File: src/rtl/bus_endpoint_pkg.sv
// Shared types and helpers for the bus FIFO endpoint.
// Holds destination-ID layout, broadcast ID and a saturating counter type.
package bus_endpoint_pkg;

  localparam int         ID_MSB_OFS   = 8;
  localparam logic [7:0] BROADCAST_ID = 8'hFF;
  localparam int         MAX_PKT      = 1024;

  typedef logic [7:0] sat8_t;

  function automatic sat8_t sat_inc(input sat8_t c);
    return (c == 8'hFF) ? c : c + 8'd1;
  endfunction

  // Packets are zero-extended to MAX_PKT; sz is the real packet width.
  function automatic logic [ID_MSB_OFS-1:0] get_dest_id(
    input logic [MAX_PKT-1:0] pkt,
    input int                 sz
  );
    return pkt[sz-1 -: ID_MSB_OFS];
  endfunction

endpackage

File: src/rtl/ep_sync_fifo.sv
// First-word-fall-through synchronous FIFO with registered count.
// Ports: wr_en/wr_data in, rd_en in, head/count/full/empty out.
module ep_sync_fifo #(
  parameter  int width = 32,
  parameter  int depth = 16,
  localparam int AW    = $clog2(depth)
) (
  input  logic             clk,
  input  logic             reset,
  input  logic             wr_en,
  input  logic [width-1:0] wr_data,
  input  logic             rd_en,
  output logic [width-1:0] head,
  output logic [AW:0]      count,
  output logic             full,
  output logic             empty
);

  logic [width-1:0] mem_q [depth];
  logic [AW-1:0]    wptr_q;
  logic [AW-1:0]    rptr_q;
  logic [AW:0]      count_q;
  logic             do_rd;
  logic             do_wr;

  assign full  = (count_q == (AW+1)'(depth));
  assign empty = (count_q == '0);
  assign count = count_q;
  assign head  = mem_q[rptr_q];

  // A read frees the slot being written, so a full FIFO still accepts
  // a write in the same cycle as a read.
  assign do_rd = rd_en & ~empty;
  assign do_wr = wr_en & (~full | do_rd);

  always_ff @(posedge clk) begin
    if (reset) begin
      wptr_q  <= '0;
      rptr_q  <= '0;
      count_q <= '0;
    end else begin
      if (do_wr) wptr_q <= wptr_q + 1'b1;
      if (do_rd) rptr_q <= rptr_q + 1'b1;
      unique case ({do_wr, do_rd})
        2'b10:   count_q <= count_q + 1'b1;
        2'b01:   count_q <= count_q - 1'b1;
        default: count_q <= count_q;
      endcase
    end
  end

  always_ff @(posedge clk) begin
    if (!reset && do_wr) mem_q[wptr_q] <= wr_data;
  end

endmodule

File: src/rtl/bus_fifo_endpoint.sv
// Device-side bus terminal: TX FIFO popped by the bus, RX FIFO fed by it.
// Ports: bus pndng/D_pop/pop/push/D_push, host wr/rd side, status counters.
module bus_fifo_endpoint
  import bus_endpoint_pkg::*;
#(
  parameter int         pckg_sz = 32,
  parameter int         depth   = 16,
  parameter logic [7:0] my_id   = 8'd0
) (
  input  logic               clk,
  input  logic               reset,
  output logic               pndng,
  output logic [pckg_sz-1:0] D_pop,
  input  logic               pop,
  input  logic               push,
  input  logic [pckg_sz-1:0] D_push,
  input  logic               wr_en,
  input  logic [pckg_sz-1:0] wr_data,
  output logic               tx_full,
  input  logic               rd_en,
  output logic [pckg_sz-1:0] rd_data,
  output logic               rd_valid,
  output logic               rx_empty,
  output logic [7:0]         drop_cnt,
  output logic [7:0]         misdir_cnt,
  output logic               err_pop
);

  localparam int CW = $clog2(depth) + 1;

  logic [CW-1:0]      tx_count;
  logic               tx_empty;
  logic [CW-1:0]      rx_count;
  logic               rx_full;
  logic [pckg_sz-1:0] rx_head;

  logic               rd_ok;
  logic               rx_store;
  logic               rx_drop;
  logic               misdir;
  logic [7:0]         dest;

  sat8_t              drop_q;
  sat8_t              misdir_q;
  logic               err_pop_q;
  logic [pckg_sz-1:0] rd_data_q;
  logic               rd_valid_q;

  ep_sync_fifo #(
    .width(pckg_sz),
    .depth(depth)
  ) u_tx (
    .clk    (clk),
    .reset  (reset),
    .wr_en  (wr_en),
    .wr_data(wr_data),
    .rd_en  (pop),
    .head   (D_pop),
    .count  (tx_count),
    .full   (tx_full),
    .empty  (tx_empty)
  );

  ep_sync_fifo #(
    .width(pckg_sz),
    .depth(depth)
  ) u_rx (
    .clk    (clk),
    .reset  (reset),
    .wr_en  (push),
    .wr_data(D_push),
    .rd_en  (rd_en),
    .head   (rx_head),
    .count  (rx_count),
    .full   (rx_full),
    .empty  (rx_empty)
  );

  assign pndng = (tx_count != '0);

  // Mirrors the FIFO's own accept rules so the counters agree with it.
  assign rd_ok    = rd_en & ~rx_empty;
  assign rx_store = push & ((rx_count < CW'(depth)) | rd_ok);
  assign rx_drop  = push & rx_full & ~rd_ok;

  assign dest   = get_dest_id(MAX_PKT'(D_push), pckg_sz);
  assign misdir = rx_store & (dest != my_id) & (dest != BROADCAST_ID);

  always_ff @(posedge clk) begin
    if (reset) begin
      drop_q     <= '0;
      misdir_q   <= '0;
      err_pop_q  <= 1'b0;
      rd_data_q  <= '0;
      rd_valid_q <= 1'b0;
    end else begin
      if (rx_drop)         drop_q    <= sat_inc(drop_q);
      if (misdir)          misdir_q  <= sat_inc(misdir_q);
      if (pop && tx_empty) err_pop_q <= 1'b1;
      if (rd_ok)           rd_data_q <= rx_head;
      rd_valid_q <= rd_ok;
    end
  end

  assign drop_cnt   = drop_q;
  assign misdir_cnt = misdir_q;
  assign err_pop    = err_pop_q;
  assign rd_data    = rd_data_q;
  assign rd_valid   = rd_valid_q;

endmodule

File: config.mk
export PLATFORM = asap7
export DESIGN_NAME = bus_fifo_endpoint
export DESIGN_NICKNAME = d
export VERILOG_FILES = /design/src/rtl/bus_endpoint_pkg.sv /design/src/rtl/ep_sync_fifo.sv /design/src/rtl/bus_fifo_endpoint.sv
export SDC_FILE = /design/constraint.sdc
export NUM_CORES = 1
export LEC_CHECK = 0
export ABC_AREA = 1
export BUFFER_PORTS_ARGS = -buffer_cell BUFx2_ASAP7_75t_R
export CORE_AREA = 1 1 55.8 28.7
export CORNER = WC
export DETAILED_ROUTE_END_ITERATION = 6
export DIE_AREA = 0 0 56.8 29.7
export HOLD_SLACK_MARGIN = 5.0
export PLACE_DENSITY = 0.76
export SYNTH_ARGS = -nofsm -noshare
export SYNTH_HDL_FRONTEND = slang
export SYNTH_SLANG_ARGS = --single-unit
File: constraint.sdc
# times in ps, capacitances in fF
create_clock -name clk -period 550 [get_ports clk]
set_clock_uncertainty 15 [all_clocks]
set_input_delay 110 -clock clk [delete_from_list [all_inputs] [get_ports clk]]
set_output_delay 110 -clock clk [all_outputs]
set_load 2 [all_outputs]
; Word-level counts from Yosys, hierarchy flattened
; Memories as Yosys holds them, arrays and structs flattened. A register that Yosys moved wholly into a read port is not among the register bits.
; Index checks and enable logic that the tools add are counted.
[classes]
add_sub_neg = 10
n_mul = 0
n_div = 0
order_cmp = 1
n_eq_ne = 9
shifts = 0
mux = 8
n_bitwise = 19
reduce_logical = 12
[op_table]
columns = op, count
row1 = $pmux 5 s2, 2
row2 = $add 4x1->4 const B, 4
row3 = $add 8x1->8 const B, 2
row4 = $eq 8x8->1 const B, 2
row5 = $add 5x1->5 const B, 2
row6 = $eq 5x5->1 const B, 2
row7 = $logic_not 5->1, 2
row8 = $sub 5x1->5 const B, 2
row9 = $and 1x1->1, 9
row10 = $mux 4, 2
row11 = $ne 8x8->1 const B, 1
row12 = $reduce_bool 8->1, 1
row13 = $not 1->1, 7
row14 = $lt 5x5->1 const B, 1
row15 = $reduce_bool 5->1, 1
row16 = $eq 2x1->1 const B, 2
row17 = $eq 2x2->1 const B, 2
row18 = $mux 1, 4
row19 = $reduce_and 2->1, 2
row20 = $reduce_bool 2->1, 2
row21 = $logic_and 1x1->1, 3
row22 = $or 1x1->1, 3
row23 = $logic_not 1->1, 1
[word_totals]
ff_bits = 44
latchBits = 0
ram_bits = 1024
romBits = 0
inputBits = 70
out_inout_bits = 85
n_memories = 2
[memory_table]
columns = name, words, width, read_ports, rd_clocked_by_memory_dff, write_ports, line_no
row1 = u_rx.mem_q, 16, 32, 1, 1, 1, ep_sync_fifo.sv:19  ; logic [width-1:0] mem_q [depth];
row2 = u_tx.mem_q, 16, 32, 1, 1, 1, ep_sync_fifo.sv:19

; Depth between registers and ports, before layout
; Gate-level depths: netlist (run 1).
[logic_depth]
ltp_word = 8
ltp_mapped = 13

; Modules after synthesis
; Synthesis (run 1) repeated with hierarchy kept, for this count alone.
[hier_totals]
cells_unflattened = 6829
area_unflattened_um2 = 846.354
[by_module_without_submodules]
columns = module, n_inst, cells_per_inst, area_per_inst_um2, seq_area_each_um2
row1 = ep_sync_fifo at u_rx, 1, 3279, 409.567, 154.256
row2 = ep_sync_fifo at u_tx, 1, 3268, 400.338, 154.256
row3 = bus_fifo_endpoint, 1, 282, 36.450, 14.580

; Worst setup path before layout (run 1)
; No wires, ideal clock.
[synth_path]
path_kind = register to register
from = register u_tx.count_q[3], in the netlist u_tx.count[3]
to = register u_tx.count_q[4], in the netlist u_tx.count[4]
setup_time_ps = 29.8
arrival_time_ps = 497.5
t_required_ps = 505.2
path_slack_ps = 7.6
path_stages_with_launch = 14
n_path_buf = 0
synth_period_minus_slack_ps = 542.4
cell_sequence = DFFHQNx1 NAND2x2 NOR2x1 AOI21x1 NAND2x1 INVx1 FAx1 INVx1 AND3x1 OAI21x1 NAND2x1 NAND2x1 AND2x2 NOR2x1
[synth_via]
elab_chain_len = 7
[synth_rtl]
columns = item, line_no
row1 = "start, declared", ep_sync_fifo.sv:22  ; logic [AW:0] count_q;
row2 = "start signal, assigned", ep_sync_fifo.sv:45  ; 2'b10: count_q <= count_q + 1'b1;
row3 = "start signal, assigned", ep_sync_fifo.sv:46  ; 2'b01: count_q <= count_q - 1'b1;
row4 = "start signal, assigned", ep_sync_fifo.sv:47  ; default: count_q <= count_q;
row5 = $logic_not 5->1, ep_sync_fifo.sv:27  ; assign empty = (count_q == '0);
row6 = $not 1->1, ep_sync_fifo.sv:33  ; assign do_rd = rd_en & ~empty;
row7 = $and 1x1->1, ep_sync_fifo.sv:33
row8 = $or 1x1->1, ep_sync_fifo.sv:34  ; assign do_wr = wr_en & (~full | do_rd);
row9 = $and 1x1->1, ep_sync_fifo.sv:34
row10 = $eq 2x1->1 / $eq 2x2->1 (equally long branches), ep_sync_fifo.sv:44  ; unique case ({do_wr, do_rd})
row11 = $pmux 5 s2 / $reduce_bool 2->1 (equally long branches), --
; Parallel ways exist; a longest one is shown, timed or not.
; A chain may end at the register's enable or synchronous reset.

==> impl_metrics.tcl, run 1 <==
set metrics [dict create \
    place_ws_ps -16.4 \
    worstSetupEndpointType "output port" \
    num_rows 102 \
    synth_common_cells "OAI21x1 (2117), INVx1 (1181), DFFHQNx1 (1104)" \
    holdWs_ps 31.3 \
    io_buffers 154 \
    max-slew-margin-rel_pct 9.31 \
    ys.flop_type "DFFHQNx1" \
    yosys.area.top_type "DFFHQNx1" \
    synth_area_leaders "DFFHQNx1 (38%), OAI21x1 (29%), AO21x1 (8.5%)" \
    violations "negative setup slack" \
    worst_slack_ps -149 \
    drive_above_1_share_pct 16.6 \
    crit_chain "BUFx12f, BUFx12f, BUFx3, OA21x2, OA21x2, OR3x1, NAND2x1, OAI21x1, BUFx2" \
    synth-seq-cells 1104 \
    start_util_pct 56.5 \
    clock-root-buffer "BUFx16f" \
    initialDrtViolationCount 1290 \
    finalHoldViolCount 0 \
    wl_per_cell_um 2.96 \
    wl_m4_mm 3.69 \
    yosys_warnings 1 \
    cp_max_fo 8 \
    placed_area_um2 853 \
    vias_per_cell 8.66 \
    syn_area_um2 852 \
    die_h_um 29.7 \
    ant_nets 0 \
    synth_most_common_cell "OAI21x1" \
    coreArea_mm2 0.00151 \
    antenna_cells 0 \
    grt_first_pass_wirelength_mm 31.3 \
    syn-num-nets 6891 \
    htreeDepth 2 \
    fillers 7554 \
    fin_crit_sh_pct 127 \
    final_area_um2 891 \
    grt_pass1_vias 53100 \
    hold_path_class "in -> reg" \
    fin_crit_ps 699 \
    stdcell_count 7179 \
    wl_m2_mm 8.10 \
    critPathArrivalTime_ps 574 \
    place_hpwl_mm 13.8 \
    grtUsageTotal_pct 14.7 \
    cts.clk_slew.worst_paths_ps 26 \
    max_stage_delay_ps 124 \
    cts_sinks 1104 \
    fmax_mhz 1430 \
    synth-async-reset-ratio_pct 0 \
    drv_slew 0 \
    die_width_um 56.8 \
    irDropWorstVdd_uv 4580 \
    cts_tree "done" \
    power_density_mw_per_mm2 6750 \
    synthDistinctLibCells 30 \
    p_leak_nw 12300 \
    wl_m3_mm 9.17 \
    rsz0062_at_grt "yes" \
    critPathKind "reg -> out" \
    pin_count 155 \
    routed_wl_mm 21.3 \
    dr.pass1.iters 4 \
    drv_cap 0 \
    setup_viol_count_final 32 \
    critPathTopFamily "buffers and inverters" \
    critical_path_required_ps 425 \
    clkLatencyLatePin_ps 132 \
    gp_congestion 0.583 \
    grt_max_degree 75 \
    dieArea_mm2 0.00169 \
    max_slew.worst_pin.slew_ps 290 \
    tns_ps -4282 \
    path_buf_inv 4 \
    nets 6905 \
    syn_avg_cell_area_um2 0.125 \
    ys_seq_area_share_pct 37.8 \
    drc 0 \
    startpoint_type "flop" \
    dp_cells 7049 \
    clk_path_buf_depth 3 \
    yosys.area.top_type_share_pct 37.8 \
    grt-ovfl-total 0 \
    cts_buffers 53 \
    syn2layout_area_growth_pct 4.56 \
    critPathSlowestCell "DFFHQNx3" \
    via_count 62100 \
    status "finished with violations" \
    synth_cells 6817 \
]
==> sequential cells by signal, indices dropped and copies added, names as in the netlist, 4 cells and up, named ones only <==
signal       count
u_rx.mem_q     512
u_tx.mem_q     512
rd_data         32
drop_cnt         8
misdir_cnt       8
u_rx.count       5
u_tx.count       5
u_rx.rptr_q      4
u_rx.wptr_q      4
u_tx.rptr_q      4
u_tx.wptr_q      4
==> per-layer routing <==
| layer | vias up | share of wire [%] | GRT usage [%] |
|---|---|---|---|
| M1 | 22300 | - | - |
| M2 | 34200 | 38 | 40.1 |
| M3 | 5297 | 43 | 26.3 |
| M4 | 343 | 17 | 4.17 |
| M5 | 6 | 1.4 | 1.45 |
| M6 | 0 | 0.024 | 0 |
| M7 | - | 0 | 0 |
==> power by group <==
group          total, mW  leakage [nW]  internal (mW)  switching (mW)
Clock               1.52           613          0.870           0.652
Sequential          2.37          2900           2.24           0.123
Combinational       2.12          8820          0.966            1.15
Total               6.01         12300           4.08            1.92
==> area by class of cell <==
| type | count | area, um^2 | area share (%) |
|---|---|---|---|
| Clock buffer | 84 | 27.3 | 3.07 |
| Clock inverter | 11 | 1.33 | 0.149 |
| Inverter | 1183 | 52.3 | 5.87 |
| Multi-Input combinational cell | 3885 | 415 | 46.7 |
| Sequential cell | 1104 | 322 | 36.2 |
| Tap cell | 308 | 8.98 | 1.01 |
| Timing Repair Buffer | 603 | 63.0 | 7.07 |
| Timing Repair inverter | 1 | 0.102 | 0.0115 |
==> kinds of logic (layout without fill, tap and decap cells) <==
kind of cell               after synthesis  in the layout  share of synthesized area [%]
AOI/OAI and AO/OA                     3439           3439                           43.8
adders and majority gates                4              4                         0.0959
buffers and inverters                 1828           1882                           13.4
DFF                                   1104           1104                           37.8
and+or+nand+nor                        428            428                           4.58
xor gates and xnor gates                14             14                          0.264
==> worst paths after layout <==
kind,start,to,slack [ps],depth (start not counted)
max,flop,D_pop[23],-149,9
min,wr_data[21],u_tx.mem_q[12][21]$_DFFE_PP_,31,3
max reg2reg,u_rx.rptr_q[0]$_SDFFE_PP0P_,rd_data[6]$_SDFFE_PP0P_,2,7
min reg2reg,drop_cnt[6]$_SDFFE_PP0P_,drop_cnt[6]$_SDFFE_PP0P_,71,1
==> metrics by stage <==
step | util, % | total power [mW]
6_report | 59.1 | 6.01
3_5_place_dp | 56.6 | 4.44
3_3_place_gp | 56.6 | 4.41
5_1_grt | 59.1 | 6.16
4_1_cts | 58.6 | 5.92
2_1_floorplan | - | 4.09
==> what timing repair did <==
| item | CTS | global route |
|---|---|---|
| cloned | 1 | 13 |
| hold buffers | 1 | 0 |
| gates resized for setup | 27 | 109 |
| pin swaps | 8 | 23 |
| setup endpoints to repair | 32 | 36 |
| hold endpoints to repair | 1 | 0 |
| setup buffers | 9 | 14 |
==> worst reg2reg max path, stage delays in order (launching register included) <==
cell,delay [ps]
DFFHQNx3,150
INVx4,88
BUFx6f,97
BUFx2,64
OA21x2,39
OR3x1,24
AOI21x1,19
AOI21x1,21
==> cell usage in the layout (no fill, tap or decap), drive strengths merged <==
cell / synthesis / routed
OA21: 267 / 267
NOR3: 6 / 6
AO21: 829 / 829
OR4: 3 / 3
OR3: 81 / 81
XOR2: 14 / 14
AND4: 3 / 3
CKINVDC: 0 / 2
NOR2: 40 / 40
OAI22: 12 / 12
AND2: 93 / 93
NAND3: 2 / 2
BUF: 645 / 687
NAND2: 128 / 128
AOI21: 214 / 214
OAI21: 2117 / 2117
DFFHQN: 1104 / 1104
FA: 4 / 4
INV: 1183 / 1193
AND3: 39 / 39
OR2: 33 / 33
Note: power is estimated with default switching activity, not from simulation.
==> inputs of run 2 (changes only) <==
--- a/config.mk
+++ b/config.mk
@@ -7,12 +7,14 @@
 export LEC_CHECK = 0
 export ABC_AREA = 1
 export BUFFER_PORTS_ARGS = -buffer_cell BUFx2_ASAP7_75t_R
-export CORE_AREA = 1 1 55.8 28.7
+export CORE_AREA = 1 1 55.3 28.4
 export CORNER = WC
+export CTS_BUF_LIST = BUFx4_ASAP7_75t_R
+export CTS_CLUSTER_DIAMETER = 10
 export DETAILED_ROUTE_END_ITERATION = 6
-export DIE_AREA = 0 0 56.8 29.7
+export DIE_AREA = 0 0 56.3 29.4
 export HOLD_SLACK_MARGIN = 5.0
-export PLACE_DENSITY = 0.76
+export PLACE_DENSITY = 0.77
 export SYNTH_ARGS = -nofsm -noshare
 export SYNTH_HDL_FRONTEND = slang
 export SYNTH_SLANG_ARGS = --single-unit
==> impl_metrics.tcl, run 2 (synthesis results as in run 1) <==
set metrics [dict create \
    start_util_pct 57.6 \
    clock-root-buffer "BUFx4" \
    grt_max_degree 64 \
    drv_slew 0 \
    fin_crit_sh_pct 140 \
    p_leak_nw 12200 \
    cts_tree "done" \
    fin_crit_ps 768 \
    pin_count 155 \
    critical_path_required_ps 425 \
    cts.clk_slew.worst_paths_ps 30 \
    die_width_um 56.3 \
    critPathKind "reg -> out" \
    grt-ovfl-total 0 \
    holdWs_ps 22.8 \
    die_h_um 29.4 \
    cts_buffers 184 \
    drv_cap 0 \
    via_count 63000 \
    htreeDepth 4 \
    clk_path_buf_depth 4 \
    max-slew-margin-rel_pct 10.7 \
    place_hpwl_mm 13.6 \
    layout_commonest_cell "OAI21x1" \
    max_slew.worst_pin.slew_ps 286 \
    total_power_mw 5.84 \
    drc 0 \
    irDropWorstVdd_uv 3090 \
    grtUsageTotal_pct 15.1 \
    ant_nets 0 \
    initialDrtViolationCount 1164 \
    power_density_mw_per_mm2 6530 \
    violations "negative setup slack" \
    startpoint_type "flop" \
    coreArea_mm2 0.00148 \
    syn2layout_area_growth_pct 5.02 \
    antenna_cells 0 \
    gp_congestion 0.583 \
    cp_max_fo 41 \
    drive_above_1_share_pct 19.9 \
    vias_per_cell 8.45 \
    dieArea_mm2 0.00166 \
    grt_pass1_vias 54800 \
    worstSetupEndpointType "output port" \
    layout_common_cells "OAI21x1 (2117), INVx1 (1166), DFFHQNx1 (1096)" \
    wl_per_cell_um 2.85 \
    worst_slack_ps -218 \
    num_rows 101 \
    routed_wl_mm 21.3 \
    io_buffers 154 \
    rsz0062_at_grt "yes" \
    setup_viol_count_final 35 \
    cts_sinks 1104 \
    critPathArrivalTime_ps 643 \
    hold_path_class "in -> reg" \
    dr.pass1.iters 4 \
    status "finished with violations" \
    finalHoldViolCount 0 \
    grt_first_pass_wirelength_mm 31.6 \
    nets 7114 \
    place_ws_ps -14.4 \
    fmax_mhz 1300 \
    clkLatencyLatePin_ps 209 \
]
==> run 2: through the flow <==
stage,cells,setup TNS [ps],area [um^2],util [%]
after floorplan,6817,0,852,-
after global placement,7018,-56.8,850,57.4
after detailed placement,7018,-58.3,850,57.4
after CTS,7425,-6907,889,60.1
after global routing,7453,-7840,895,60.4
final,7453,-6524,895,60.4
==> run 2: layer usage <==
layer,up-vias,wire [um],GRT usage (%)
M2,34400,8180,41.8
M1,22800,-,-
M3,5377,8940,26.3
M6,0,3,0
M4,472,3770,4.63
M5,2,349,1.79
M7,-,0,0
==> run 2: area by class of cell <==
class / instances / area (um^2)
clock buffer: 267 / 27.3
clock inverter: 27 / 1.66
fill: 7505 / 585
inverter: 1183 / 52.3
multi-input combinational: 3885 / 416
sequential: 1104 / 322
tap: 305 / 8.89
timing repair buffer: 682 / 66.5
==> run 2: critical path, stage by stage, from the launching register on <==
cell and delay (ps):
DFFHQNx3 137, INVx6 44, BUFx12f 42, AO21x1 43
AO21x1 25, AO21x1 27, AO21x1 33, OAI21x1 20
BUFx2 43
==> run 2: final timing paths <==
| check | start | to | slack [ps] | cells after the start |
|---|---|---|---|---|
| max | flop | D_pop[25] | -218 | 8 |
| min | D_push[16] | u_rx.mem_q[12][16]$_DFFE_PP_ | 23 | 5 |
| max reg2reg | u_tx.count[2]$_SDFFE_PP0P_ | u_tx.mem_q[1][10]$_DFFE_PP_ | 5 | 9 |
| min reg2reg | drop_cnt[6]$_SDFFE_PP0P_ | drop_cnt[6]$_SDFFE_PP0P_ | 72 | 1 |
==> run 2: where the power goes <==
group          switching, mW  internal (mW)
Sequential             0.123           2.24
Combinational           1.13          0.959
Clock                  0.688          0.684
==> run 2: timing repair <==
item,in CTS,in global routing
endpoints found under the hold margin,783,34
pin swaps,5,18
hold buffers,100,10
resized for setup,43,84
cloned,0,2
setup endpoints to repair,35,178
setup buffers,13,17
==> inputs of run 3 (changes only) <==
--- a/config.mk
+++ b/config.mk
@@ -7,10 +7,12 @@
 export LEC_CHECK = 0
 export ABC_AREA = 1
 export BUFFER_PORTS_ARGS = -buffer_cell BUFx2_ASAP7_75t_R
+export CAP_MARGIN = 20
 export CORE_AREA = 1 1 55.3 28.4
 export CORNER = WC
 export CTS_BUF_LIST = BUFx4_ASAP7_75t_R
 export CTS_CLUSTER_DIAMETER = 10
+export CTS_CLUSTER_SIZE = 30
 export DETAILED_ROUTE_END_ITERATION = 6
 export DIE_AREA = 0 0 56.3 29.4
 export HOLD_SLACK_MARGIN = 5.0
==> constraint.sdc (replaced) <==
# times in ps, capacitances in fF
create_clock -name clk -period 550 [get_ports clk]
set_clock_uncertainty 15 [all_clocks]
set_input_delay 110 -clock clk [delete_from_list [all_inputs] [get_ports clk]]
set_output_delay 110 -clock clk [all_outputs]
set_load 0.5 [all_outputs]
==> impl_metrics.tcl, run 3 (synthesis results as in run 1) <==
set metrics [dict create \
    status "finished with violations" \
    violations "negative setup slack" \
    hold_end "u_tx.mem_q[1][0]$_DFFE_PP_" \
    power_density_mw_per_mm2 5870 \
    grt_first_pass_wirelength_mm 31.1 \
    routed_wl_mm 21.0 \
    die_width_um 56.3 \
    nets 6941 \
    place_hpwl_mm 13.5 \
    cts_buffers 42 \
    drc 0 \
    total_power_mw 5.11 \
    gp_congestion 0.581 \
    path_buf_inv 3 \
    critical_path_required_ps 425 \
    grt_pass1_vias 53300 \
    critPathArrivalTime_ps 638 \
    clk_path_buf_depth 3 \
    clkLatencyLatePin_ps 190 \
    r2r-start "u_rx.count[2]$_SDFFE_PP0P_" \
    dr.pass1.iters 5 \
    grtUsageTotal_pct 14.9 \
    final_area_um2 870 \
    fin_crit_ps 763 \
    max-slew-margin-rel_pct 18.3 \
    whs_path_depth 6 \
    cts_tree "done" \
    rsz0062_at_grt "yes" \
    cts_sinks 1104 \
    hold_path_class "in -> reg" \
    placed_area_um2 849 \
    die_h_um 29.4 \
    via_count 61700 \
    fin_crit_sh_pct 139 \
    pin_count 155 \
    setup_viol_count_final 34 \
    dieArea_mm2 0.00166 \
    fmax_mhz 1310 \
    finalHoldViolCount 0 \
    grt_max_degree 58 \
    coreArea_mm2 0.00148 \
    final_util_pct 58.8 \
    vias_per_cell 8.59 \
    critPathKind "reg -> out" \
    max_stage_delay_ps 151 \
    grt-ovfl-total 0 \
    drv_cap 0 \
    cp_max_fo 23 \
    max_slew.worst_pin.slew_ps 261 \
    io_buffers 154 \
    layout_commonest_cell "OAI21x1" \
    critPathSlowestCell "DFFHQNx3" \
    startpoint_type "flop" \
    antenna_cells 0 \
    drv_slew 0 \
    syn2layout_area_growth_pct 2.10 \
    clock-root-buffer "BUFx4" \
    critPathTopFamily "compound AO/OA/AOI/OAI gates" \
    p_leak_nw 11800 \
    cts.clk_slew.worst_paths_ps 89 \
    start_util_pct 57.6 \
    num_rows 101 \
    hold_start "wr_data[0]" \
    worst_slack_ps -213 \
    r2r_end "u_rx.mem_q[11][5]$_DFFE_PP_" \
    layout_common_cells "OAI21x1 (2117), INVx1 (1167), DFFHQNx1 (1096)" \
    dp_cells 7006 \
    ant_nets 0 \
    htreeDepth 2 \
    wl_per_cell_um 2.93 \
    r2r_setup_slack_ps 4 \
    worstRegToRegCells 9 \
    stdcell_count 7189 \
    worstSetupEndpointType "output port" \
    critPathMostFrequentCell "AO21x1" \
    crit_chain "BUFx6f, BUFx12f, AO21x1, AO21x1, AO21x1, AO21x1, OAI21x1, BUFx3" \
    irDropWorstVdd_uv 3440 \
    initialDrtViolationCount 1217 \
    cp.depth 8 \
    drive_above_1_share_pct 16.8 \
]
[run 3: changes by cell type in the layout (fill, tap and decap cells not counted), sizes merged]
cell,delta
BUF,-239
INV,-25
[run 3: stage by stage]
stage	TNS (ps)	setup WS (ps)	hold WS (ps)
after global placement	-6.72	-1.99	70.7
after CTS	-6926	-223	5.17
final	-6502	-213	21.6
after detailed placement	-16.2	-5.52	72.3
after floorplan	0	7.61	65.8
after global routing	-7738	-247	5.39
[run 3: how the worst max path moves through the flow]
stage                                     from                          to  slack, ps
floorplan           u_tx.count[3]$_SDFFE_PP0P_  u_tx.count[4]$_SDFFE_PP0P_          8
global placement                          flop                   D_pop[17]         -2
detailed placement                        flop                   D_pop[17]         -6
CTS                                       flop                   D_pop[30]       -223
global route                              flop                   D_pop[26]       -247
finish                                    flop                   D_pop[30]       -213
[run 3: power by group]
| group | internal [mW] | switching (mW) | total, mW |
|---|---|---|---|
| registers | 2.23 | 0.121 | 2.35 |
| clock network | 0.155 | 0.549 | 0.704 |
| logic | 0.944 | 1.10 | 2.05 |
| total | 3.33 | 1.76 | 5.11 |
[run 3: worst min-delay path, delay by kind of cell]
| family | cells | cell delay [ps] |
|---|---|---|
| buffers and inverters | 5 | 136 |
| AO/OA/AOI/OAI | 1 | 18 |
[run 3: area by class of cell]
| type | instances | area [um^2] |
|---|---|---|
| Inverter | 1183 | 52.3 |
| Clock buffer | 59 | 6.02 |
| Fill cell | 7584 | 610 |
| Clock inverter | 2 | 0.160 |
| Tap cell | 305 | 8.89 |
| Timing Repair Buffer | 651 | 64.2 |
| Multi-Input combinational cell | 3885 | 416 |
| Sequential cell | 1104 | 322 |
[run 3: repair_timing]
action | 4_1_cts | 5_1_grt
hold endpoints to repair | 720 | 54
pin swaps | 8 | 17
gates resized for setup | 51 | 80
gates cloned | 0 | 4
setup buffers | 14 | 19
hold buffers | 79 | 7
endpoints found under the setup margin | 35 | 324
[run 3: routing by layer]
layer	part of all wire, %	vias to the layer above	track usage, %	wire, um
M4	18	285	4.25	3680
M5	1.3	0	1.28	277
M2	39	34000	41.3	8160
M7	0	-	0	0
M3	42	5135	26.4	8910
M1	-	22300	-	-
M6	0	0	0	0
